## src/rtl/universal_shift_reg.sv

```systemverilog
// universal_shift_reg: WIDTH-bit universal shift register with single-step
// operations and a counted burst mode (IDLE/RUN FSM).
// Optional build macro: USR_PARITY_EN adds a combinational parity output 'par'.
module universal_shift_reg #(
    parameter  int WIDTH = 8,
    localparam int AW    = $clog2(WIDTH) + 1
) (
    input  logic             clk,
    input  logic             rst,
    input  logic             en,
    input  logic [2:0]       mode,
    input  logic [WIDTH-1:0] d,
    input  logic             sin_r,
    input  logic             sin_l,
    input  logic             start,
    input  logic [AW-1:0]    amount,
    output logic [WIDTH-1:0] q,
    output logic             sout_l,
    output logic             sout_r,
    output logic             busy,
    output logic             done
`ifdef USR_PARITY_EN
    ,
    output logic             par
`endif
);

    typedef enum logic {IDLE = 1'b0, RUN = 1'b1} state_t;

    localparam logic [2:0] M_HOLD = 3'b000;
    localparam logic [2:0] M_LOAD = 3'b001;
    localparam logic [2:0] M_SHL  = 3'b010;
    localparam logic [2:0] M_SHR  = 3'b011;
    localparam logic [2:0] M_ROL  = 3'b100;
    localparam logic [2:0] M_ROR  = 3'b101;
    localparam logic [2:0] M_ASR  = 3'b110;
    localparam logic [2:0] M_CLR  = 3'b111;

    state_t           state_q, state_d;
    logic [WIDTH-1:0] q_q, q_d;
    logic [AW-1:0]    cnt_q, cnt_d;
    logic [2:0]       mode_q, mode_d;
    logic             done_q, done_d;

    logic [AW-1:0]    amt_clamp;
    logic             burst_ok;
    logic             last_step;

    // Requested burst length saturates at WIDTH steps.
    assign amt_clamp = (amount > AW'(WIDTH)) ? AW'(WIDTH) : amount;
    // Only the shift/rotate family with a nonzero count turns into a burst.
    assign burst_ok  = (mode >= M_SHL) && (mode <= M_ASR) && (amt_clamp != '0);
    // The step that consumes the final remaining count ends the burst.
    assign last_step = (state_q == RUN) && en && (cnt_q == AW'(1));

    // One application of an operation to the current register value.
    function automatic logic [WIDTH-1:0] step_fn(
        input logic [2:0]       op,
        input logic [WIDTH-1:0] cur,
        input logic [WIDTH-1:0] din,
        input logic             sr,
        input logic             sl
    );
        logic [WIDTH-1:0] r;
        case (op)
            M_HOLD:  r = cur;
            M_LOAD:  r = din;
            M_SHL:   r = {cur[WIDTH-2:0], sr};
            M_SHR:   r = {sl, cur[WIDTH-1:1]};
            M_ROL:   r = {cur[WIDTH-2:0], cur[WIDTH-1]};
            M_ROR:   r = {cur[0], cur[WIDTH-1:1]};
            M_ASR:   r = {cur[WIDTH-1], cur[WIDTH-1:1]};
            M_CLR:   r = '0;
            default: r = cur;
        endcase
        return r;
    endfunction

    // FSM state register, asynchronously cleared to IDLE.
    always_ff @(posedge clk or posedge rst) begin
        if (rst) state_q <= IDLE;
        else     state_q <= state_d;
    end

    // FSM next state: a qualifying start enters RUN, the last step leaves it.
    always_comb begin
        state_d = state_q;
        case (state_q)
            IDLE:    if (start && burst_ok) state_d = RUN;
            RUN:     if (last_step)         state_d = IDLE;
            default: state_d = IDLE;
        endcase
    end

    // FSM outputs: busy reflects the RUN state directly.
    always_comb begin
        busy = (state_q == RUN);
    end

    // Datapath next state: register value, remaining count, latched op, done.
    always_comb begin
        q_d    = q_q;
        cnt_d  = cnt_q;
        mode_d = mode_q;
        done_d = 1'b0;
        case (state_q)
            IDLE: begin
                if (start) begin
                    if (burst_ok) begin
                        // Latch the burst; the first step happens on the next enabled edge.
                        cnt_d  = amt_clamp;
                        mode_d = mode;
                    end else begin
                        // Degenerate burst: load/clear still act once, ignoring en.
                        done_d = 1'b1;
                        if (mode == M_LOAD || mode == M_CLR)
                            q_d = step_fn(mode, q_q, d, sin_r, sin_l);
                    end
                end else if (en) begin
                    q_d = step_fn(mode, q_q, d, sin_r, sin_l);
                end
            end
            RUN: begin
                // Serial inputs are taken live; mode/d/amount are ignored here.
                if (en) begin
                    q_d    = step_fn(mode_q, q_q, d, sin_r, sin_l);
                    cnt_d  = cnt_q - AW'(1);
                    done_d = (cnt_q == AW'(1));
                end
            end
            default: ;
        endcase
    end

    // Datapath registers; reset aborts any burst without a done pulse.
    always_ff @(posedge clk or posedge rst) begin
        if (rst) begin
            q_q    <= '0;
            cnt_q  <= '0;
            mode_q <= M_HOLD;
            done_q <= 1'b0;
        end else begin
            q_q    <= q_d;
            cnt_q  <= cnt_d;
            mode_q <= mode_d;
            done_q <= done_d;
        end
    end

    assign q      = q_q;
    assign sout_l = q_q[WIDTH-1];
    assign sout_r = q_q[0];
    assign done   = done_q;

`ifdef USR_PARITY_EN
    assign par = ^q_q;
`endif

endmodule
```

## config.mk

```make
export PLATFORM = ihp-sg13g2
export DESIGN_NAME = universal_shift_reg
export DESIGN_NICKNAME = d
export VERILOG_FILES = /design/src/rtl/universal_shift_reg.sv
export SDC_FILE = /design/constraint.sdc
export NUM_CORES = 1
export LEC_CHECK = 0
export BUFFER_PORTS_ARGS = -buffer_cell sg13g2_buf_2
export CAP_MARGIN = 20
export CELL_PAD_IN_SITES_DETAIL_PLACEMENT = 1
export CELL_PAD_IN_SITES_GLOBAL_PLACEMENT = 1
export CORE_MARGIN = 25
export CORE_UTILIZATION = 43
export DETAILED_ROUTE_END_ITERATION = 12
export GPL_TIMING_DRIVEN = 0
export PLACE_DENSITY_LB_ADDON = 0.1
export SKIP_CTS_REPAIR_TIMING = 1
export SYNTH_ARGS = -nofsm -noshare
export SYNTH_HDL_FRONTEND = slang
export SYNTH_SLANG_ARGS = --single-unit
```

## constraint.sdc

```tcl
create_clock -name clk -period 1.6 [get_ports clk]
set_input_delay 0.16 -clock clk [delete_from_list [all_inputs] [get_ports clk]]
set_output_delay 0.16 -clock clk [all_outputs]
set_load 0.03 [all_outputs]
```

* After elaboration in Yosys (flattened, before gate mapping)
Cells that the tools add are included.
W data, S select, Z words.
** Cells by class
- Add/subtract/negate cells :: 1
- $lt $le $gt $ge :: 3
- Eq/ne operators :: 23
- Multiplexer cells :: 20
- Bitwise logic cells :: 1
- Reductions and logical operators :: 13
** Operators by type and width (number)
- $pmux W8 S8 :: 1
- $pmux W8 S7 :: 1
- $mux W8 :: 5
- $eq A3 B3 Y1 const B :: 8
- $mux W4 :: 4
- $pmux W8 S2 :: 1
- $eq A3 B2 Y1 const B :: 4
- $ne A2 B2 Y1 const B :: 5
- $ne A3 B3 Y1 const B :: 3
- $pmux W4 S2 :: 1
- $eq A3 B1 Y1 const B :: 2
- $logic_not A3 Y1 :: 2
- $reduce_and A3 Y1 :: 2
- $reduce_and A6 Y1 :: 1
- $logic_and A1 B1 Y1 :: 5
- $mux W1 :: 5
- $reduce_and A5 Y1 :: 1
- $eq A4 B1 Y1 const B :: 1
- $gt A4 B4 Y1 const B :: 1
- $pmux W1 S2 :: 2
- $reduce_bool A4 Y1 :: 1
- $sub A4 B1 Y4 const B :: 1
- $ge A3 B2 Y1 const B :: 1
- $le A3 B3 Y1 const B :: 1
- other kinds (2) :: 2
** Word-level totals
- Register bits after elaboration :: 17
- Input bits :: 21
- Output and inout bits :: 12
- Word-level logic and storage cells :: 67

* Logic depth before layout (Yosys ltp)
Gate-level depths: netlist of run 1.
- Depth in word-level cells :: 7
- Depth in mapped cells :: 7

* Least setup slack after synthesis of run 1
OpenSTA, ideal clock, no wires.
- Path type :: register -> register
- From :: register state_q, in the netlist busy
- To :: register cnt_q[1]
- Setup time :: 0.126 ns
- Arrival :: 1.011 ns
- Path slack :: 0.463 ns
- Cell stages (with the launch flop) :: 8
- Path buffers :: 2
- Cell sequence :: dfrbpq_1 > buf_1 > nor2b_1 > and4_1 > buf_1 > nor2b_1 > a22oi_1 > o21ai_1
** On the way
- Cells in the longest elaborated chain, start to end :: 3
** Ends and longest elaborated chain
- start: declaration :: RTL line 39 : state_t state_q, state_d;
- start signal: assignment :: RTL line 82 : else state_q <= state_d;
- $not A1 Y1 (no source line)
- $ne A2 B2 Y1 (no source line)
- $reduce_and A3 Y1 (no source line)
- end signal: assignment :: RTL line 144 : cnt_q <= cnt_d;
- end: declaration :: RTL line 41 : logic [AW-1:0] cnt_q, cnt_d;
Parallel ways exist; a longest one is shown, timed or not.
A chain may end at the register's enable or synchronous reset.

* Worst setup path in the final report of run 1
- From :: register mode_q[1]
- To :: register q_q[3], in the netlist q[3]
** On the way
- Cells in the longest elaborated chain, start to end :: 4
** Ends and longest elaborated chain
- start: declaration :: RTL line 42 : logic [2:0] mode_q, mode_d;
- start signal: assignment :: RTL line 145 : mode_q <= mode_d;
- $eq A3 B1 Y1 (tied with other cells) :: RTL line 65 : case (op)
- $pmux W8 S7 :: RTL line 65
- $mux W8 :: RTL line 125 : if (en) begin
- $pmux W8 S2 :: RTL line 106 : case (state_q)
- end signal: assignment :: RTL line 143 : q_q <= q_d;
- end: declaration :: RTL line 40 : logic [WIDTH-1:0] q_q, q_d;
Parallel ways exist; a longest one is shown, timed or not. The select of a mux whose other input is x is not followed.

==> summary by stage, run 1 <==
Min path
The class of the most critical hold timing path is input pin to flop.

Synth
Sorting the synthesized cells by area gives the leading types as dfrbpq_1 32%, nor2b_1 9.7%, o21ai_1 6.3%, a22oi_1 6.2%, a221oi_1 5.0%. For this run, the number of Yosys warnings is 1. Summed over all instances, the cell type with the most area after synthesis is dfrbpq_1.

The top cell type's share of synthesized area is 31.9%. Synthesis produced a netlist whose cell count is 196. The number of different library cells used by synthesis comes to 28.

Averaged over all synthesized cells, the footprint is 13.3 um2. Sequential cells were found to cover 31.9% of the synthesized design area. In this run, synthesis produced a sequential element count of 17.

Among all flip-flop cells after synthesis, the most frequent one is dfrbpq_1. The number of nets in the synthesized netlist is 217. In this run the cell area of the synthesized design comes to 2610 um2.

GRT
The first global-routing pass estimated 11800 um of wire. The total overflow left after global routing is 0. The overall fraction of global-route tracks in use is between 6 and 7%. The number of antenna violations at the first check in global routing came to 0. The via count of the first global-routing pass is 1698. The pin count of the biggest net entering global routing is 9.

Detailed routing
The sum of routed wire segments on Metal2 is 4120 um. The via density per instance is 6.56. For this run, design rule violations remaining after detail routing come to 0. In the detailed route, the total length drawn on Metal3 is about 3200 um. The post-detailed-routing wire length is 7670 um. The average routed wire per standard cell is 30.2 um. The first routing iteration left approximately 110 violations. After detailed routing, the Metal4 layer carries 341 um of wire. The detailed-routing iteration count for the pre-antenna-repair pass is 4.

The highest layer touched by signal routing is Metal4. Once detail routing completed, the nets flagged for antenna violations numbered 0. Summing over every cut layer, the via total after detailed routing is ~1700.

STA
Headroom to the max-slew limit came out at 85.0%. The count of endpoints failing hold in the final timing report came to 0. The count of pins over their slew limit is 0.

The tightest hold path in the finished design has a slack of 0.202 ns. The worst path uses 92.7% of the clock period. At the pin with the least slew margin, the transition time is 0.377 ns. For this run, the top clock speed supported by timing is about 670 MHz.

Setup repair after global routing left no endpoint under its margin. The number of max-fanout violations in the final report is 0. Setup violations remaining at the end of the flow were counted as 0. The largest clock skew in the final design is 0.00378 ns. The routed design could run at a clock period as short as 1.48 ns. The aggregate negative setup slack is 0 ns.

Critical path
For this run, the slowest stage of the critical path takes 0.19 ns. Along the worst path, the maximum fanout reaches 8. The worst register-to-register path ends at q[3]. The critical path contains buffers and inverters numbering 4 combined. STA classifies the critical path endpoint as a flop. In this run the register-to-register setup slack is ~0.12 ns. The critical path crosses 9 cells after its start point. For this design, the slowest cell found on the critical path is dfrbpq_1. The logic depth of the worst register-to-register path is 9. The data required time at the worst endpoint is about 1.7 ns. The startpoint of the lowest-slack register-to-register path is mode_q[1]. The type of the worst setup path is flop to flop. The data arrival time of the worst path is about 1.5 ns. The cell family contributing the most delay on the critical path is buffers and inverters. The type of origin of the critical path is a flop. The beginning of the critical path is mode_q[1]. The timing endpoint of the critical path is q[3]. The critical path goes through buf_8 -> buf_1 -> xor2_1 -> buf_2 -> a221oi_1 -> buf_1 -> o21ai_1 -> nand3_1 -> o21ai_1.

Floorplanning
The chip height is 128 um. The initial standard-cell utilization of the core is 44.6%. The number of placed I/O pins is 33.

The core region is 5840 um2. Measured along the x axis, the die boundary spans 128 um. The floorplan step defined a die boundary enclosing roughly 16000 um2. The count of inserted tapcells is 0. The floorplan has 20 rows.

Outcome
The run finished with clean final reports.

Clock tree
The clock edge transition at the registers on the reported setup and hold paths is 0.04 ns. At the later pin of the worst-skew pair, clock insertion delay measures 0.19 ns. The buffer depth of the longest clock path is 2.

The clock net in this run drives a total of 17 sinks. The root buffer cell is buf_4. The clock tree from TritonCTS is done.

The number of clock buffers added by TritonCTS is 5. The H-tree was split into 2 levels.

Power and ir drop
For this design the ratio of total power to cell area is 788 nW/um2. The worst-case vdd ir drop is around 0.0057 V. For this design the static power due to leakage is 0.158 uW. Total power for the finished layout comes to 2460 uW.

Placed design
Once detailed placement completed, the half-perimeter wirelength came to 6020 um. The number of port buffers is 30. The global placement routability congestion is roughly 0.49.

Cells and area
At the end of the flow, the number of nets in the layout was 274. The antenna diode count is 0. The share of cells above drive strength 1 is 18.1%. Leaving out fill and tap cells, the most frequent cell in the layout is buf_2. In the layout the commonest cells are 35 x buf_2, 27 x nor2b_1, 25 x buf_1, 18 x o21ai_1, 17 x dfrbpq_1. Compared with the post-synthesis result, the final layout area differs by 19.8%.

Run
The number of max-capacitance violations reported is 0.
[kinds of logic (layout without fill, tap and decap cells)]
logic type | Yosys count | after routing | synth area share, %
flip-flops | 17 | 17 | 31.9
XOR/XNOR | 3 | 3 | 1.67
multiplexers | 4 | 4 | 2.78
AO/OA/AOI/OAI | 50 | 50 | 20.7
buffers and inverters | 21 | 79 | 7.24
AND/OR/NAND/NOR | 101 | 101 | 35.6
[worst min-delay path by stage]
stage / to / startpoint / cells after the start / slack, ns
floorplan: cnt_q[2] / cnt_q[2] / 2 / 0.29
global placement: q[3] / q[3] / 2 / 0.31
detailed placement: q[3] / q[3] / 2 / 0.32
CTS: cnt_q[1] / amount[1] / 3 / 0.19
global route: cnt_q[1] / amount[1] / 3 / 0.22
finish: cnt_q[1] / amount[1] / 3 / 0.20
[per-stage QoR]
stage | instance area (um2) | setup WS, ns | std cells | util (%)
final | 3120 | 0.117 | 254 | 53.5
after floorplan | 2610 | 0.463 | 196 | -
after CTS | 3080 | -0.0402 | 249 | 52.7
after detailed placement | 2990 | -0.123 | 241 | 51.1
after global routing | 3120 | 0.0369 | 254 | 53.5
after global placement | 2880 | 0.161 | 226 | 49.3
[power breakdown]
group,switching (uW),internal (uW)
sequential,114,812
clock,115,121
combinational,736,565
total,965,1500
[per-layer routing]
| metal | up-vias | track usage [%] |
|---|---|---|
| Metal3 | 65 | 10.0 |
| Metal1 | 820 | - |
| Metal4 | 0 | 0 |
| Metal2 | 782 | 17.3 |
| Metal5 | - | 0 |
[cell usage after synthesis, types with 2 or more instances]
cell      number
inv_1          7
buf_1          9
nand2b_1       7
buf_4          2
and2_1         8
o21ai_1       18
buf_8          2
or2_1          5
nor2b_1       28
nand3_1        9
xor2_1         2
a22oi_1       15
a221oi_1       9
dfrbpq_1      17
nand2_1       16
a21o_1         3
mux2_1         4
nand3b_1      10
a21oi_1        5
nor2_1         7
nor3_1         6
[worst reg2reg max path, delay by kind of cell (launching register included)]
kind,cells,stage delay (ns)
AO/OA/AOI/OAI,3,0.32
XOR/XNOR,1,0.19
buffers and inverters,4,0.53
flip-flops,1,0.19
AND/OR/NAND/NOR,1,0.11
[registers in the layout (all words and copies together), names as in the netlist]
register,flops
busy,1
q,8
done,1
cnt_q,4
mode_q,3
[final cells by class]
type / count / area (um2)
clock inverter: 3 / 16.3
multi-input combinational: 158 / 1590
clock buffer: 5 / 72.6
fill: 453 / 2720
sequential: 17 / 833
timing repair buffer: 50 / 425
buffer: 14 / 151
inverter: 7 / 38.1
Note: power is estimated with default switching activity, not from simulation.
==> inputs of run 2 (changes only) <==
Settings changed: CELL_PAD_IN_SITES_DETAIL_PLACEMENT 1 to 0, CELL_PAD_IN_SITES_GLOBAL_PLACEMENT 1 to 2, CORE_UTILIZATION 43 to 34.
==> summary by stage, run 2 (synthesis gave the netlist of run 1 again) <==
Floorplanning
The standard-cell row count is 22. The count of inserted tapcells is 0. The initial utilization of the core area, before any placement, comes to 36.1%. In this run the standard cell core region covers 7220 um2. 33 I/O pins were placed. The die covers 18900 um2.

From bottom edge to top edge, the die measures approximately 140 um. The die is between 100 and 150 um wide.

GRT
The pin count of the biggest net entering global routing is 9. The overall fraction of global-route tracks in use is 5.17%. The global-route wire length before repair is 11100 um.

The total global routing overflow is 0. The via count of the first global-routing pass is between 1500 and 2000. The number of antenna violations at the first check in global routing came to 0.

Clock tree
The clock edge transition at the registers on the reported setup and hold paths is 0.04 ns. The clock tree from TritonCTS is done. The number of sinks handled by clock tree synthesis is 17. No sink is reached through more buffers than the 2 on the longest clock path. The H-tree generated during clock tree synthesis spans 2 levels. The worst-skew pair later-pin latency is 0.19 ns. TritonCTS created 5 clock buffers. The tree is rooted in a buf_4.

Critical path
At the worst endpoint, the required time is 1.66 ns. STA classifies the critical path endpoint as a flop. The signal on the critical path passes through buf_4 -> buf_1 -> nor2_2 -> buf_1 -> o21ai_1 -> o21ai_1 -> buf_2 -> buf_2 -> nand2_1 -> o21ai_1. On the critical path, the stage with the largest delay is an instance of o21ai_1.

The worst setup path is of the input pin to flop kind. The worst setup path is launched from an input pin. The cell that appears most often on the critical path is o21ai_1.

The largest fanout on the critical path is 8. The delay of the slowest critical-path stage is 0.28 ns. STA puts the critical path data arrival time at approximately 1.5 ns.

Detailed routing
For this run, design rule violations remaining after detail routing come to 0. The via count is about 1600. The average routed wire per standard cell is 28.8 um. Dividing the detail-routed via count by the number of cells gives 6.40. In this run, the number of DRC markers left after iteration 0 of detailed routing was 90. For this run, the detailed router's first-pass iteration total came to 4. The post-detailed-routing wire length is 7200 um.

The number of antenna-violating nets in the routed design is 0.

STA
The worst pin sits at a relative slew slack of 86.0%. Setup repair after global routing left no endpoint under its margin. Between clock sinks in the finished design, the worst skew comes to 0.00401 ns.

The final period utilization is 92.7%. Setup slack closes at approximately 0.12 ns. The count of pins over their slew limit came to 0. The number of max-fanout violations in the final report is 0. For the pin with the worst max-slew slack, the measured transition is 0.350 ns. The worst path in the final design needs a cycle of 1.48 ns, including I/O delays and setup. Setup violations remaining at the end of the flow were counted as 0. The count of endpoints failing hold in the final timing report is 0.

For this run, the top clock speed supported by timing is 674 MHz.

Placed design
The placed wire-length estimate after detailed placement is 5730 um. The global placement routability congestion is 0.485. The number of port buffers is 30. Once placement finished, the instance area stood at 2990 um2. At the placement stage, the worst setup path has a slack of -0.102 ns.

Min path
The tightest min-delay check is of the input pin to flop type.

Outcome
The flow ran to the end, and the final reports show no timing, DRC or antenna violations.

Power and ir drop
The leakage power is 0.268 uW. The worst-case vdd ir drop is 0.00913 V. For this design the ratio of total power to cell area is between 700 and 800 nW/um2.

Cells and area
The library cell used most frequently in the layout, excluding fill and tap cells, is buf_2. In the final design database the tool counted between 200 and 300 nets. The share of cells above drive strength 1 is 18.0%.

The final standard cell area without fillers is 3090 um2. 0 antenna diodes ended up in the layout. From synthesis to final layout, the design area changed by 18.6%. In the layout the commonest cells are 34 x buf_2, 27 x nor2b_1, 22 x buf_1, 18 x o21ai_1, 17 x dfrbpq_1. The register with the most flip-flops in the layout has 8 of them.

Run
The number of max-capacitance violations reported is 0.
run 2: changes by cell type in the layout (fill, tap and decap cells not counted):
cell,previous run,this run
buf_1,25,22
buf_2,35,34
run 2: final timing paths:
kind	cells past startpoint	startpoint	slack, ns	to
max reg2reg	9	mode_q[1]	0.15	q[3]
max in group asynchronous	4	rst	0.75	cnt_q[0]
max	10	mode[1]	0.12	q[6]
min	3	amount[1]	0.19	cnt_q[1]
min in group asynchronous	2	rst	0.22	q[7]
min reg2reg	2	cnt_q[2]	0.33	cnt_q[2]
run 2: critical path: cells and delay by family:
family	cells	cell delay, ns
AOI/OAI and AO/OA	3	0.42
buffers and inverters	5	0.76
and+or+nand+nor	2	0.19
run 2: metal layers:
layer / vias up / GRT usage (%) / wire length [um]
Metal4: 0 / 0.282 / 241
Metal2: 737 / 12.2 / 3570
Metal1: 820 / - / -
Metal3: 44 / 8.66 / 3380
Metal5: - / 0 / 0
run 2: through the flow:
step	instances	setup TNS, ns	power (uW)	utilization, %	hold WS [ns]
after detailed placement	241	-0.458	2160	41.4	0.312
after CTS	249	-0.0261	2400	42.6	0.182
after floorplan	196	0	1770	-	0.287
final	250	0	2410	42.8	0.188
after global placement	226	0	2100	39.9	0.307
after global routing	250	0	2580	42.8	0.191
run 2: report_power, final:
part / switching [uW] / total, uW / internal, uW
Clock: 110 / 231 / 120
Combinational: 702 / 1250 / 549
Sequential: 117 / 930 / 813
run 2: area by class of cell:
cell class,instances,area (um2)
buffer,14,151
clock buffer,5,72.6
clock inverter,3,16.3
fill,481,4130
inverter,7,38.1
multi-input combinational,158,1590
sequential,17,833
timing repair buffer,46,394
==> inputs of run 3 (changes only) <==
Settings changed: REMOVE_ABC_BUFFERS set to 1.
==> summary by stage, run 3 (synthesis gave the netlist of run 1 again) <==
Outcome
The flow ran to the end, and the final reports show no timing, DRC or antenna violations.

STA
Subtracting the final worst setup slack from the clock period gives 1.46 ns. Setup repair after global routing left no endpoint under its margin. In this run the tightest slew margin relative to its limit is 87.8%.

The count of pins over their slew limit is 0. The actual slew at the worst max-slew pin is ~0.3 ns. The largest clock skew in the final design is 0.00557 ns. The count of final setup violators is 0. The final period utilization is 91.3%.

The count of endpoints failing hold in the final timing report is 0. The number of max-fanout violations in the final report is 0. The maximum frequency from static timing analysis is 684 MHz.

Floorplanning
The floorplan step defined a die boundary enclosing 18900 um2. 33 I/O pins were placed. The area of the core is about 7200 um2. Across the placement rows, the number of tap cells is 0. The chip height is between 100 and 150 um. For this configuration, the core starts out at a cell density of 36.1%. The die width is 138 um. The standard-cell row count is 22.

GRT
The via count of the first global-routing pass is ~1600. Entering global routing, the biggest net connects 9 pins. The number of antenna violations at the first check in global routing came to 0. Global routing used just over 5% of the available tracks.

The total global routing overflow is 0. The first global-routing pass estimated 10900 um of wire.

Detailed routing
The via count is 1586. After detailed routing, the number of vias per cell comes to 6.40. The detailed-routing iteration count for the pre-antenna-repair pass is 4. The number of antenna-violating nets in the routed design is 0. After the first detailed-routing iteration, the DRC count stood at about 110. The sum of routed wire segments on Metal2 is 3710 um. The post-detailed-routing wire length is 7170 um. The remaining routing DRC violations is 0. After detailed routing, the Metal4 layer carries 277 um of wire. The average routed wire per standard cell is between 20 and 30 um.

Wire segments on Metal3 add up to 3180 um in the final route.

Critical path
The cell at the slowest stage of the critical path is dfrbpq_1. STA classifies the critical path startpoint as a flop. The signal on the critical path passes through buf_2 -> buf_2 -> xor2_1 -> buf_4 -> a221oi_1 -> buf_2 -> o21ai_1 -> nand3_1 -> o21ai_1. The data arrival time of the worst path is 1.53 ns. For the worst setup path, the data required time is approximately 1.7 ns.

The type of the worst setup path is flop to flop. STA classifies the critical path endpoint as a flop. On the worst path, the slowest cell contributes a delay of 0.20 ns. The most common cell type on the critical path is buf_2. The largest fanout on the critical path is 8.

Cells and area
After routing the design area is 3050 um2. Counting the fill cells in the layout gives 496. Relative to the synthesized area, the layout overhead comes to 17.0%. Leaving out fill and tap cells, the most frequent cells in the layout are 41 x buf_2, 27 x nor2b_1, 18 x o21ai_1, 17 x dfrbpq_1. The share of cells above drive strength 1 is 19.8%.

The register area is 833 um2. The register with the most flip-flops in the layout has 8 of them. The commonest non-fill, non-tap cell in the layout is buf_2. In the final layout, the multi-input gates occupy 1590 um2. At the end of the flow, the number of nets in the layout was 268. The core utilization of the finished layout is 42.2%. The number of antenna diodes in the final layout is 0.

Clock tree
Counting the buffers created by CTS gives 5. The number of sinks handled by clock tree synthesis is 17. After clock tree synthesis, the clock-pin slew on the worst setup and hold paths is about 0.04 ns. The clock tree synthesis step divided the H-tree into 2 levels. The clock tree from TritonCTS is done. The buffer depth of the longest clock path is 2.

The root buffer cell is buf_4. For the worst-skew pair, the clock arrives at the later sink with an insertion delay of 0.19 ns.

Placed design
Once detailed placement completed, the half-perimeter wirelength came to around 5700 um. The number of port buffers is 32. Summing all placed instances gives a cell area of 2910 um2.

The global placement routability congestion is 0.477.

Power and ir drop
Dividing total power by cell area gives a power density of 778 nW/um2. The worst-case vdd ir drop is 0.00439 V. The leakage power is 0.268 uW.

Min path
The worst hold path belongs to the class input pin to flop.

Run
The number of max-capacitance violations reported is 0.
==> run 3: final timing paths <==
| kind | start | end | cells after the start | slack, ns |
|---|---|---|---|---|
| worst min-delay path | amount[1] | cnt_q[1] | 3 | 0.18 |
| max in group asynchronous | rst | cnt_q[1] | 4 | 0.72 |
| worst max register to register | mode_q[2] | q[3] | 9 | 0.14 |
| worst max-delay path | mode_q[2] | q[3] | 9 | 0.14 |
| worst min register to register | cnt_q[2] | cnt_q[2] | 2 | 0.33 |
| min in group asynchronous | rst | q[7] | 2 | 0.25 |
==> run 3: stage by stage <==
| step | worst slack, ns | power, uW | hold slack, ns | setup TNS (ns) | std cells |
|---|---|---|---|---|---|
| 2_1_floorplan | 0.202 | 1670 | 0.256 | 0 | 182 |
| 4_1_cts | -0.210 | 2330 | 0.176 | -1.29 | 244 |
| 3_5_place_dp | -0.198 | 2090 | 0.304 | -1.16 | 236 |
| 5_1_grt | 0.0149 | 2530 | 0.175 | 0 | 248 |
| 3_3_place_gp | -0.261 | 1990 | 0.310 | -1.52 | 214 |
| 6_report | 0.139 | 2380 | 0.184 | 0 | 248 |
==> run 3: area by class of cell <==
type                            instances  area share, %
Clock inverter                          3          0.535
Multi-Input combinational cell        158           52.1
Sequential cell                        17           27.3
Timing Repair Buffer                   58           16.5
Clock buffer                            5           2.38
Inverter                                7           1.25
==> run 3: power by group <==
part,internal [uW],switching (uW),total [uW]
Clock,121,114,235
Combinational,518,692,1210
Sequential,812,117,930
==> run 3: critical path, delay by kind of cell (launching register included) <==
| family | cells | cell delay, ns |
|---|---|---|
| buf+inv | 4 | 0.61 |
| compound gates | 3 | 0.27 |
| flops | 1 | 0.20 |
| xor+xnor | 1 | 0.17 |
| simple gates | 1 | 0.08 |
==> run 3: metal layers <==
layer	vias to the layer above	part of all wire [%]	track usage (%)
Metal5	-	0.17	0
Metal4	3	3.9	0.165
Metal3	46	44	7.73
Metal2	726	52	12.8
Metal1	811	-	-
